[config.mk]
export PLATFORM = ihp-sg13g2
export DESIGN_NAME = ifetch_buffer_flat
export DESIGN_NICKNAME = d
export VERILOG_FILES = /design/src/rtl/ifetch_buffer_if.sv /design/src/rtl/ifetch_buffer.sv /design/src/flat_wrapper.sv
export SDC_FILE = /design/constraint.sdc
export NUM_CORES = 1
export LEC_CHECK = 0
export ABC_AREA = 1
export BUFFER_PORTS_ARGS = -buffer_cell sg13g2_buf_2
export CAP_MARGIN = 20
export CORE_ASPECT_RATIO = 0.75
export CORE_MARGIN = 25
export CORE_UTILIZATION = 55
export CTS_BUF_LIST = sg13g2_buf_8
export DETAILED_ROUTE_END_ITERATION = 6
export GPL_TIMING_DRIVEN = 1
export HOLD_SLACK_MARGIN = 0.1
export PLACE_DENSITY_LB_ADDON = 0.08
export SYNTH_ARGS = -nofsm -noshare
export SYNTH_HDL_FRONTEND = slang
export SYNTH_SLANG_ARGS = --single-unit
[constraint.sdc]
create_clock -name CLK -period 6.3 [get_ports CLK]
set_clock_uncertainty 0.15 [all_clocks]
set_input_delay 0.63 -clock CLK [delete_from_list [all_inputs] [get_ports CLK]]
set_output_delay 0.63 -clock CLK [all_outputs]
set_load 0.1 [all_outputs]
[src/rtl/ifetch_buffer_if.sv]
`default_nettype none
// ============================================================================
// Module      : ifetch_buffer_if
// Description : Memory, redirect and decode-side signals of the fetch buffer.
// Revision    : 1.0 - initial release
// ============================================================================
interface ifetch_buffer_if;
    logic        IMEM_REQ;
    logic [31:0] IMEM_ADDR;
    logic        IMEM_READY;
    logic        IMEM_RVALID;
    logic [31:0] IMEM_RDATA;
    logic        REDIRECT;
    logic [31:0] REDIRECT_PC;
    logic        FD_VALID;
    logic        FD_READY;
    logic [31:0] FD_PC;
    logic [31:0] FD_PC4;
    logic [31:0] FD_IR;

    // master: the fetch buffer itself; slave: memory, redirect source and decode
    modport master (
        output IMEM_REQ, IMEM_ADDR, FD_VALID, FD_PC, FD_PC4, FD_IR,
        input  IMEM_READY, IMEM_RVALID, IMEM_RDATA, REDIRECT, REDIRECT_PC, FD_READY
    );
    modport slave (
        input  IMEM_REQ, IMEM_ADDR, FD_VALID, FD_PC, FD_PC4, FD_IR,
        output IMEM_READY, IMEM_RVALID, IMEM_RDATA, REDIRECT, REDIRECT_PC, FD_READY
    );
endinterface
`default_nettype wire

[src/rtl/ifetch_buffer.sv]
`default_nettype none
// ============================================================================
// Module      : ifetch_buffer
// Description : RV32I fetch front end - issues word fetches, buffers returned
//               words with their PCs and hands them to decode; flushes on redirect.
// Revision    : 1.0 - initial release
// ============================================================================
module ifetch_buffer #(
    parameter logic [31:0] RESET_PC  = 32'h0000_0000,
    parameter int          DEPTH     = 2,
    parameter bit          BYTE_SWAP = 1'b1
) (
    input  wire logic       CLK,
    input  wire logic       RST,
    ifetch_buffer_if.master bus
);
    localparam int                c_aw   = $clog2(DEPTH);
    localparam int                c_cw   = c_aw + 1;
    localparam logic [c_cw:0]     c_lim  = (c_cw + 1)'(DEPTH);
    localparam logic [c_cw-1:0]   c_full = c_cw'(DEPTH);
    localparam logic [31:0]       c_rst_pc = {RESET_PC[31:2], 2'b00};

    logic [31:0]     r_fetch_pc;
    logic [31:0]     r_infl_pc;
    logic            r_inflight;
    logic [c_aw-1:0] r_rd_ptr;
    logic [c_aw-1:0] r_wr_ptr;
    logic [c_cw-1:0] r_count;
    logic [31:0]     r_pc_mem [DEPTH];
    logic [31:0]     r_ir_mem [DEPTH];

    logic            w_fd_valid;
    logic            w_pop;
    logic            w_push;
    logic            w_req;
    logic            w_accept;
    logic [c_cw:0]   w_occ;
    logic [31:0]     w_head_pc;
    logic [31:0]     w_head_ir;
    logic [31:0]     w_ir_fmt;
    logic            w_unused_ok;

    assign w_fd_valid = (r_count != '0);
    assign w_pop      = w_fd_valid & bus.FD_READY;
    assign w_push     = bus.IMEM_RVALID & r_inflight & ~bus.REDIRECT;

    // Occupancy counts the outstanding response so a full FIFO can never be overrun.
    assign w_occ    = {1'b0, r_count} + {{c_cw{1'b0}}, r_inflight} - {{c_cw{1'b0}}, w_pop};
    assign w_req    = ~RST & ~bus.REDIRECT & (w_occ < c_lim);
    assign w_accept = w_req & bus.IMEM_READY;

    assign w_unused_ok = ^bus.REDIRECT_PC[1:0];

    always_ff @(posedge CLK or posedge RST) begin
        if (RST) begin
            r_fetch_pc <= c_rst_pc;
            r_infl_pc  <= '0;
            r_inflight <= 1'b0;
            r_rd_ptr   <= '0;
            r_wr_ptr   <= '0;
            r_count    <= '0;
        end else begin
            r_inflight <= w_accept;
            if (w_accept) begin
                r_infl_pc <= r_fetch_pc;
            end
            if (bus.REDIRECT) begin
                r_fetch_pc <= {bus.REDIRECT_PC[31:2], 2'b00};
                r_rd_ptr   <= '0;
                r_wr_ptr   <= '0;
                r_count    <= '0;
            end else begin
                if (w_accept) begin
                    r_fetch_pc <= r_fetch_pc + 32'd4;
                end
                if (w_push) begin
                    r_wr_ptr <= r_wr_ptr + c_aw'(1);
                end
                if (w_pop) begin
                    r_rd_ptr <= r_rd_ptr + c_aw'(1);
                end
                r_count <= r_count + {{(c_cw-1){1'b0}}, w_push} - {{(c_cw-1){1'b0}}, w_pop};
            end
        end
    end

    // Storage needs no reset: entries are only observed while counted as valid.
    always_ff @(posedge CLK) begin
        if (w_push) begin
            r_pc_mem[r_wr_ptr] <= r_infl_pc;
            r_ir_mem[r_wr_ptr] <= bus.IMEM_RDATA;
        end
    end

    assign w_head_pc = r_pc_mem[r_rd_ptr];
    assign w_head_ir = r_ir_mem[r_rd_ptr];

    generate
        if (BYTE_SWAP) begin : g_swap
            assign w_ir_fmt = {w_head_ir[7:0], w_head_ir[15:8], w_head_ir[23:16], w_head_ir[31:24]};
        end else begin : g_pass
            assign w_ir_fmt = w_head_ir;
        end
    endgenerate

    assign bus.IMEM_REQ  = w_req;
    assign bus.IMEM_ADDR = r_fetch_pc;
    assign bus.FD_VALID  = w_fd_valid;
    assign bus.FD_PC     = w_fd_valid ? w_head_pc : 32'd0;
    assign bus.FD_PC4    = w_fd_valid ? (w_head_pc + 32'd4) : 32'd0;
    assign bus.FD_IR     = w_fd_valid ? w_ir_fmt : 32'd0;

    a_no_overflow : assert property (@(posedge CLK) disable iff (RST)
        !(w_push && !w_pop && (r_count == c_full)));

endmodule
`default_nettype wire

[src/flat_wrapper.sv]
// flat-port wrapper written by rule: the top's interface ports become plain ports
module ifetch_buffer_flat 
#(
    parameter logic [31:0] RESET_PC  = 32'h0000_0000,
    parameter int          DEPTH     = 2,
    parameter bit          BYTE_SWAP = 1'b1
)
  (CLK, RST, bus_IMEM_REQ, bus_IMEM_ADDR, bus_FD_VALID, bus_FD_PC, bus_FD_PC4, bus_FD_IR, bus_IMEM_READY, bus_IMEM_RVALID, bus_IMEM_RDATA, bus_REDIRECT, bus_REDIRECT_PC, bus_FD_READY);
  ifetch_buffer_if bus_i ();
  input  wire logic CLK;
  input  wire logic RST;
  output wire logic [$bits(bus_i.IMEM_REQ)-1:0] bus_IMEM_REQ;
  output wire logic [$bits(bus_i.IMEM_ADDR)-1:0] bus_IMEM_ADDR;
  output wire logic [$bits(bus_i.FD_VALID)-1:0] bus_FD_VALID;
  output wire logic [$bits(bus_i.FD_PC)-1:0] bus_FD_PC;
  output wire logic [$bits(bus_i.FD_PC4)-1:0] bus_FD_PC4;
  output wire logic [$bits(bus_i.FD_IR)-1:0] bus_FD_IR;
  input wire logic [$bits(bus_i.IMEM_READY)-1:0] bus_IMEM_READY;
  input wire logic [$bits(bus_i.IMEM_RVALID)-1:0] bus_IMEM_RVALID;
  input wire logic [$bits(bus_i.IMEM_RDATA)-1:0] bus_IMEM_RDATA;
  input wire logic [$bits(bus_i.REDIRECT)-1:0] bus_REDIRECT;
  input wire logic [$bits(bus_i.REDIRECT_PC)-1:0] bus_REDIRECT_PC;
  input wire logic [$bits(bus_i.FD_READY)-1:0] bus_FD_READY;
  assign bus_IMEM_REQ = bus_i.IMEM_REQ;
  assign bus_IMEM_ADDR = bus_i.IMEM_ADDR;
  assign bus_FD_VALID = bus_i.FD_VALID;
  assign bus_FD_PC = bus_i.FD_PC;
  assign bus_FD_PC4 = bus_i.FD_PC4;
  assign bus_FD_IR = bus_i.FD_IR;
  assign bus_i.IMEM_READY = bus_IMEM_READY;
  assign bus_i.IMEM_RVALID = bus_IMEM_RVALID;
  assign bus_i.IMEM_RDATA = bus_IMEM_RDATA;
  assign bus_i.REDIRECT = bus_REDIRECT;
  assign bus_i.REDIRECT_PC = bus_REDIRECT_PC;
  assign bus_i.FD_READY = bus_FD_READY;
  ifetch_buffer #(.RESET_PC(RESET_PC), .DEPTH(DEPTH), .BYTE_SWAP(BYTE_SWAP)) u_core (.CLK(CLK), .RST(RST), .bus(bus_i));
endmodule
==> flow_summary.ini, run 1 <==
[critical_path]
endpoint = bus_FD_PC4[31]
critPathMaxStageDelay_ps = 220
required_ps = 5520
worstPathMaxFanout = 7
critPathKind = reg2out
critPathLaunchType = flip-flop
end_kind = output pin
worstRegToRegCells = 16
worst_path_max_delay_cell = buf_2
critical-path-top-delay-family = simple AND/OR/NAND/NOR gates
cp.depth = 27
r2r_start = u_core.bus.IMEM_ADDR[2]
arrival_ps = 3430
cp_num_buf_inv = 4
cp_common_cell = nand2_1
timing.rr.end = u_core.bus.IMEM_ADDR[31]
startpoint = u_core.r_rd_ptr
reg2reg_slack_ps = 3230

[cts]
hold_buffers = 0
cts-buffers-inserted = 49
postCtsSetupBuffers = 0
path_clk_slew_ps = 30
cts_buffer_depth = 3
cts_tree = done
cts-htree-levels = 5
cts_sinks = 189
cts_resized = 0
clock_latency_ps = 310
root_buffer = buf_8

[grt]
track_usage = 0.0878
antenna_found_initial = 0
grt_pass1_wl_mm = 53.7
grt_max_degree = 17
grt-ovfl-total = 0
grt_pass1_vias = 8482

[timing]
drv_fanout = 1
setup_slack_ps = 2090
slew_viol_final = 0
grt_setup_unrepaired = false
fin_tns_setup_ps = 0
post-route-period-util = 0.669
hold_violations = 0
fmax_ghz = 0.237
slew-limit-headroom = 0.877
period_minus_slack_ps = 4210
setup_violations = 0
tightest_slew_ps = 310

[drt]
ant_nets = 0
vias_per_cell = 5.20
metal2_length_mm = 16.9
drc = 0
wl_metal3_mm = 16.9
wl_per_cell_um = 22.1
drt_pass1_iterations = 4
vias = 8101
dr.first_iter.drc_count = 346
wl_metal4_um = 609
drt_wl_total_mm = 34.4

[power_and_ir_drop]
swShare = 0.217
internal_power_mw = 2.53
switching_power_mw = 0.702
power.share.clock = 0.278
comb_power_share = 0.132
p_leak_nw = 716
p_seq_frac = 0.590
ir_drop_mv = 5.38
power_per_cell_area_nw_per_um2 = 154

[finish]
drive_gt1_frac = 0.169
antenna_cells = 0
fillers = 1555
final_area_um2 = 21000
area_growth_pct = 22.9
final_nets = 1627
post-route-util = 0.684
final_cells = 1558

[synth]
syn_area_um2 = 17100
seq_area_frac_synth = 0.542
synth.area.top_cells = dfrbpq_1, o21ai_1, nand2_1
synth_warnings = 1
postSynthAreaPerCell_um2 = 14.8
syn_inst = 1156
yosysUniqueCellTypes = 27
synth_top_area_frac = 0.542
ys_ff_latch = 189
synth_most_common_cell = nand2_1
synth_common_cells = nand2_1, o21ai_1, dfrbpq_1, inv_1, nor2_1
synth_top_cell_by_area = dfrbpq_1
ys.flop_type = dfrbpq_1

[status]
status = complete, but fails checks
violations = fanout limit

[floorplanning]
core_um2 = 30700
tap_cells = 0
start_util = 0.557
fp-row-count = 40
design.die.area_um2 = 51400
die_w_um = 254
die_height_um = 203
io-pin-count = 200

[place]
place_ws_ps = 2410
port_buffers = 191
gp_congestion = 0.566
placed_cell_area_um2 = 19800
hpwl_mm = 28.0
placedCellCount = 1506

[run]
max_cap_viol_count = 0

[worst_hold_path]
holdCritPathClass = reg2reg
kinds of logic (layout without fill, tap and decap cells):
group | Yosys count | after routing | share of synthesized area
flops | 189 | 189 | 0.542
other cells | 2 | 130 | 0.000849
simple gates | 399 | 399 | 0.187
xor+xnor | 11 | 11 | 0.00934
buf+inv | 248 | 522 | 0.0959
compound gates | 307 | 307 | 0.166
layout by cell type (no fill, tap or decap), types with 23 or more instances in the layout:
master and instances:
a22oi_1 25, buf_1 106, tiehi 124, buf_2 191, nand2_1 221, nor2_1 73
nand3_1 23, dfrbpq_1 189, nor3_1 25, a21oi_1 65, o21ai_1 217, buf_8 49
inv_1 172
worst min-delay path by stage:
stage	start	to	cells past startpoint
2_1_floorplan	u_core.r_pc_mem[0][10]	u_core.r_pc_mem[0][10]	2
3_3_place_gp	u_core.r_pc_mem[0][22]	u_core.r_pc_mem[0][22]	2
3_5_place_dp	u_core.r_pc_mem[0][31]	u_core.r_pc_mem[0][31]	2
4_1_cts	u_core.r_pc_mem[0][31]	u_core.r_pc_mem[0][31]	2
5_1_grt	u_core.r_infl_pc[4]	u_core.r_infl_pc[4]	2
6_report	u_core.r_pc_mem[0][31]	u_core.r_pc_mem[0][31]	2
state kept, by name, indices dropped and copies added, names as in the netlist:
signal,flops
u_core.r_ir_mem,64
u_core.r_pc_mem,60
u_core.bus.IMEM_ADDR,30
u_core.r_infl_pc,30
u_core.r_count,2
u_core.r_inflight,1
u_core.r_rd_ptr,1
u_core.r_wr_ptr,1
metal layers:
layer | part of all wire | GRT usage
Metal2 | 0.49 | 0.195
Metal3 | 0.49 | 0.159
Metal4 | 0.018 | 0
Metal5 | 0 | 0
tightest hold or removal path: stages, from the launching register on:
cell      delay (ps)
dfrbpq_1         170
nand2_1           40
o21ai_1           40
area by class of cell:
cell class	instances	area, µm²	area share
Tie cell	130	943	0.0449
Timing Repair Buffer	297	2500	0.119
Clock buffer	49	1160	0.0550
Inverter	173	949	0.0452
Multi-Input combinational cell	717	6180	0.294
Sequential cell	189	9260	0.441
Clock inverter	3	16.3	0.000777
per-stage QoR:
| step | hold slack (ps) | power [mW] |
|---|---|---|
| 2_1_floorplan | 116 | 2.23 |
| 3_3_place_gp | 126 | 2.34 |
| 3_5_place_dp | 129 | 2.35 |
| 4_1_cts | 137 | 3.25 |
| 5_1_grt | 145 | 3.36 |
| 6_report | 133 | 3.24 |
power groups by stage:
stage / logic (mW) / clock network (mW) / registers (mW)
after global routing: 0.474 / 0.963 / 1.92
final: 0.427 / 0.901 / 1.91
after detailed placement: 0.428 / 0 / 1.92
after CTS: 0.430 / 0.913 / 1.91
after global placement: 0.420 / 0 / 1.92
after floorplan: 0.259 / 0 / 1.97
(Power assumes the default switching activity.)
==> run 2, diff against run 1 <==
==> constraint.sdc (replaced) <==
create_clock -name CLK -period 4.3 [get_ports CLK]
set_clock_uncertainty 0.15 [all_clocks]
set_input_delay 0.43 -clock CLK [delete_from_list [all_inputs] [get_ports CLK]]
set_output_delay 0.43 -clock CLK [all_outputs]
set_load 0.1 [all_outputs]
==> run 2 against run 1 <==
The run still ends with fanout limit unresolved. Global-route usage is essentially flat. Utilization grew 0.059 points. First-iteration DRC count grew 7.5%. Critical path depth is the same. Non-clock buffer count grew 1. Routed wire length grew 0.59%. Final cell count is essentially flat. Combinational power grew 47%. Total power grew 47%. Critical endpoint is now bus_FD_PC4[24]. Largest cell class unchanged.
==> flow_summary.ini, run 2 (synthesis results as in run 1) <==
[finish]
drive_gt1_frac = 0.169
final_common_cell = nand2_1
final_nets = 1628
largest_reg_flops = 64
fillers = 1576
area_growth_pct = 23.0
top_regs = u_core.r_ir_mem (64), u_core.r_pc_mem (60)
post-route-util = 0.685
final_cells = 1559
top_register = u_core.r_ir_mem
antenna_cells = 0
final_cell_mix = nand2_1, o21ai_1, buf_2, dfrbpq_1, inv_1

[floorplanning]
tap_cells = 0
die_w_um = 254
die_height_um = 203
design.die.area_um2 = 51400
core_um2 = 30700
io-pin-count = 200
start_util = 0.557
fp-row-count = 40

[drt]
vias_per_cell = 5.26
drt_pass1_iterations = 4
drc = 0
drt_wl_total_mm = 34.6
ant_nets = 0
vias = 8199
wl_per_cell_um = 22.2
dr.first_iter.drc_count = 372

[cts]
cts-htree-levels = 5
cts_buffer_depth = 3
clock_latency_ps = 300
path_clk_slew_ps = 30
root_buffer = buf_8
cts_tree = done
cts_sinks = 189
cts-buffers-inserted = 49

[grt]
grt-ovfl-total = 0
track_usage = 0.0874
grt_pass1_wl_mm = 53.8
grt_pass1_vias = 8567
antenna_found_initial = 0
grt_max_degree = 17

[timing]
timing.hold.ws_ps = 135
tightest_slew_ps = 360
fmax_ghz = 0.255
setup_violations = 0
slew_viol_final = 0
slew-limit-headroom = 0.856
fin_tns_setup_ps = 0
drv_fanout = 1
hold_violations = 0
post-route-period-util = 0.913
grt_setup_unrepaired = false
period_minus_slack_ps = 3930

[power_and_ir_drop]
power_per_cell_area_nw_per_um2 = 226
p_leak_nw = 712
ir_drop_mv = 5.80

[critical_path]
critPathKind = reg2out
worstPathMaxFanout = 6
required_ps = 3720
critPathLaunchType = flip-flop
arrival_ps = 3350
end_kind = output pin

[place]
hpwl_mm = 28.3
gp_congestion = 0.558
placedCellCount = 1505
port_buffers = 191

[worst_hold_path]
holdCritPathClass = reg2reg

[status]
violations = fanout limit
status = complete, but fails checks

[run]
max_cap_viol_count = 0
## run 2: report_power, final
part	switching, mW	total [mW]	internal (mW)
clock	0.482	1.32	0.836
sequential	0.0937	2.80	2.70
combinational	0.453	0.628	0.174
## run 2: metrics by stage
stage	setup WS [ps]	instance area, µm²	power (mW)
floorplan	722	18000	3.27
global placement	791	19800	3.42
detailed placement	684	19800	3.44
CTS	343	21000	4.76
global route	5.98	21000	4.91
finish	372	21000	4.74
## run 2: final cells by class
type | instances | area (µm²) | area share
Sequential cell | 189 | 9260 | 0.440
Multi-Input combinational cell | 717 | 6180 | 0.294
Timing Repair Buffer | 298 | 2520 | 0.120
Clock buffer | 49 | 1160 | 0.0550
Inverter | 173 | 949 | 0.0451
Tie cell | 130 | 943 | 0.0449
Clock inverter | 3 | 16.3 | 0.000777
## run 2: final timing paths
path	startpoint	endpoint	slack [ps]	cells after the start
max	u_core.r_rd_ptr	bus_FD_PC4[24]	370	27
min	u_core.r_pc_mem[1][5]	u_core.r_pc_mem[1][5]	140	2
max reg2reg	u_core.bus.IMEM_ADDR[2]	u_core.bus.IMEM_ADDR[31]	1070	16
min reg2reg	u_core.r_pc_mem[1][5]	u_core.r_pc_mem[1][5]	140	2
max in group asynchronous	RST	u_core.r_count[1]	2630	6
min in group asynchronous	RST	u_core.bus.IMEM_ADDR[7]	350	2
## run 2: routing by layer
metal / wire length [µm] / GRT usage
Metal2: 17200 / 0.192
Metal3: 17200 / 0.160
Metal4: 204 / 0
Metal5: 0 / 0
## run 2: worst max-delay path: stages (launching register included)
cell and delay [ps]:
dfrbpq_1 200, buf_1 160, buf_1 160, inv_2 60, nand2b_1 50, o21ai_1 80
nor2_1 130, nand2_1 110, nor2_2 90, nand2_1 80, nor2_1 110, nand2_1 100
nor2_2 90, nand2_1 70, nor2_1 110, nand2_1 100, nor2_2 100, nand2_2 70
nor2_2 90, nand3_1 190, buf_1 110, nor3_1 160, nand2_1 120, nor2_2 90
nand2_1 80, o21ai_1 90, a21oi_1 50, buf_2 210
## run 2: repair_timing
item                                    in CTS  in global routing
hold endpoints to repair                     0                  0
endpoints found under the setup margin       0                  2
hold buffers                                 0                  0
setup buffers                                0                  2
gates resized for setup                      0                  2
==> run 3, diff against run 2 <==
--- a/config.mk
+++ b/config.mk
@@ -6,13 +6,13 @@
 export NUM_CORES = 1
 export LEC_CHECK = 0
 export ABC_AREA = 1
-export BUFFER_PORTS_ARGS = -buffer_cell sg13g2_buf_2
 export CAP_MARGIN = 20
 export CORE_ASPECT_RATIO = 0.75
 export CORE_MARGIN = 25
-export CORE_UTILIZATION = 55
+export CORE_UTILIZATION = 63
 export CTS_BUF_LIST = sg13g2_buf_8
 export DETAILED_ROUTE_END_ITERATION = 6
+export DONT_BUFFER_PORTS = 1
 export GPL_TIMING_DRIVEN = 1
 export HOLD_SLACK_MARGIN = 0.1
 export PLACE_DENSITY_LB_ADDON = 0.08
==> run 3 against run 2 <==
Hold slack worse by 16 ps. Routed wire length is 1.5% higher. Register-to-register slack worse by 350 ps. The flow still finishes with violations (fanout limit). Sequential cell count stayed put. Maximum frequency is 1.3% higher. Count of clock-buffer cells in the layout stayed put. Global-route usage is 1.1 points higher. Critical endpoint is now bus_FD_PC4[30]. Utilization is 7.7 points higher.
==> flow_summary.ini, run 3 (synthesis results as in run 1) <==
[status]
status = complete, but fails checks
violations = fanout limit

[place]
place_ws_ps = 753
gp_congestion = 0.559
placed_cell_area_um2 = 18300
port_buffers = 0
hpwl_mm = 27.5

[drt]
drc = 0
ant_nets = 0
vias_per_cell = 5.57
wl_metal4_um = 807
metal2_length_mm = 17.4
wl_per_cell_um = 24.4
vias = 8015
drt_pass1_iterations = 4
wl_metal3_mm = 16.9
drt_wl_total_mm = 35.1
dr.first_iter.drc_count = 432

[grt]
antenna_found_initial = 0
grt-ovfl-total = 0
grt_max_degree = 31
grt_pass1_wl_mm = 53.3
grt_pass1_vias = 8030
track_usage = 0.0989

[finish]
antenna_cells = 0
final_cell_mix = nand2_1, o21ai_1, dfrbpq_1, inv_1, tiehi
top_register = u_core.r_ir_mem
area_growth_pct = 18.2
largest_reg_flops = 64
final_nets = 1507
post-route-util = 0.762
final_area_um2 = 20200
final_common_cell = nand2_1
top_regs = u_core.r_ir_mem (64), u_core.r_pc_mem (60)
drive_gt1_frac = 0.0591

[floorplanning]
fp-row-count = 37
die_height_um = 193
design.die.area_um2 = 46300
io-pin-count = 200
tap_cells = 0
die_w_um = 240
start_util = 0.645
core_um2 = 26500

[power_and_ir_drop]
p_leak_nw = 519
power_per_cell_area_nw_per_um2 = 234
ir_drop_mv = 5.68

[cts]
cts-buffers-inserted = 49
clock_latency_ps = 310
cts_tree = done
root_buffer = buf_8
cts_buffer_depth = 3
path_clk_slew_ps = 30
cts-htree-levels = 5
cts_sinks = 189

[timing]
hold_violations = 0
setup_slack_ps = 423
tightest_slew_ps = 926
slew_viol_final = 0
timing.hold.ws_ps = 119
fin_tns_setup_ps = 0
fmax_ghz = 0.258
post-route-period-util = 0.902
setup_violations = 0
period_minus_slack_ps = 3880
drv_fanout = 1
slew-limit-headroom = 0.631

[worst_hold_path]
holdCritPathClass = in2reg
min_from = bus_IMEM_RDATA[30]
hold_path_end = u_core.r_ir_mem[1][30]
hold_depth = 2

[critical_path]
r2r_start = u_core.bus.IMEM_ADDR[2]
required_ps = 3720
end_kind = output pin
arrival_ps = 3300
worstRegToRegCells = 16
timing.rr.end = u_core.bus.IMEM_ADDR[31]
critPathLaunchType = flip-flop
worstPathMaxFanout = 8
reg2reg_slack_ps = 720
critPathKind = reg2out

[run]
max_cap_viol_count = 0
## run 3: changes by cell type in the layout (fill, tap and decap cells not counted)
| cell | change |
|---|---|
| buf_2 | -178 |
| buf_4 | -1 |
| dlygate4sd3_1 | +42 |
| buf_1 | +16 |
## run 3: report_power, final
group | switching, mW | total, mW | internal (mW)
Combinational | 0.336 | 0.493 | 0.156
Sequential | 0.208 | 2.91 | 2.70
Clock | 0.488 | 1.32 | 0.836
Total | 1.03 | 4.73 | 3.69
## run 3: final cells by class
type,count,area (µm²)
inverter,173,949
sequential,189,9260
timing repair buffer,177,1690
clock inverter,3,16.3
multi-input combinational,717,6180
clock buffer,49,1160
tie,130,943
fill,1142,6320
## run 3: worst max path at each step
stage,from,end,slack (ps),cells past startpoint
floorplan,u_core.r_rd_ptr,bus_FD_PC4[23],720,23
global placement,u_core.r_rd_ptr,bus_FD_PC4[30],800,26
detailed placement,u_core.r_rd_ptr,bus_FD_PC4[31],750,26
CTS,u_core.r_rd_ptr,bus_FD_PC4[31],380,26
global route,u_core.r_rd_ptr,bus_FD_PC4[31],-1,27
finish,u_core.r_rd_ptr,bus_FD_PC4[30],420,27
## run 3: through the flow
step / total power, mW / instances
after floorplan: 3.27 / 1284
after global placement: 3.37 / 1342
after detailed placement: 3.39 / 1342
after CTS: 4.73 / 1428
after global routing: 4.89 / 1438
final: 4.73 / 1438
## run 3: critical path: stages (launching register included)
cell      delay (ps)
dfrbpq_1         230
buf_1            200
inv_2            100
nand2b_1          60
o21ai_1           80
nor2_1           130
nand2_1          100
nor2_2            80
nand2_1           70
nor2_1           110
nand2_1          100
nor2_2            90
nand2_1           80
nor2_1           110
nand2_1          100
nor2_2            90
nand2_2           70
nor2_2            90
nand3_1          110
buf_4            100
nor4_2           120
nand2_2          100
nor2_2            90
nand2_2           90
nor2b_1          110
nand2b_1         100
nand2_1           80
buf_2            200
## run 3: repair_timing
action | in CTS | in global routing
endpoints found under the setup margin | 0 | 2
hold buffers | 34 | 8
hold endpoints to repair | 50 | 9
gates resized for setup | 0 | 0
setup buffers | 0 | 2
## run 3: routing by layer
metal	track usage	part of all wire
Metal2	0.225	0.49
Metal3	0.175	0.48
Metal4	0.00105	0.023
Metal5	0	0
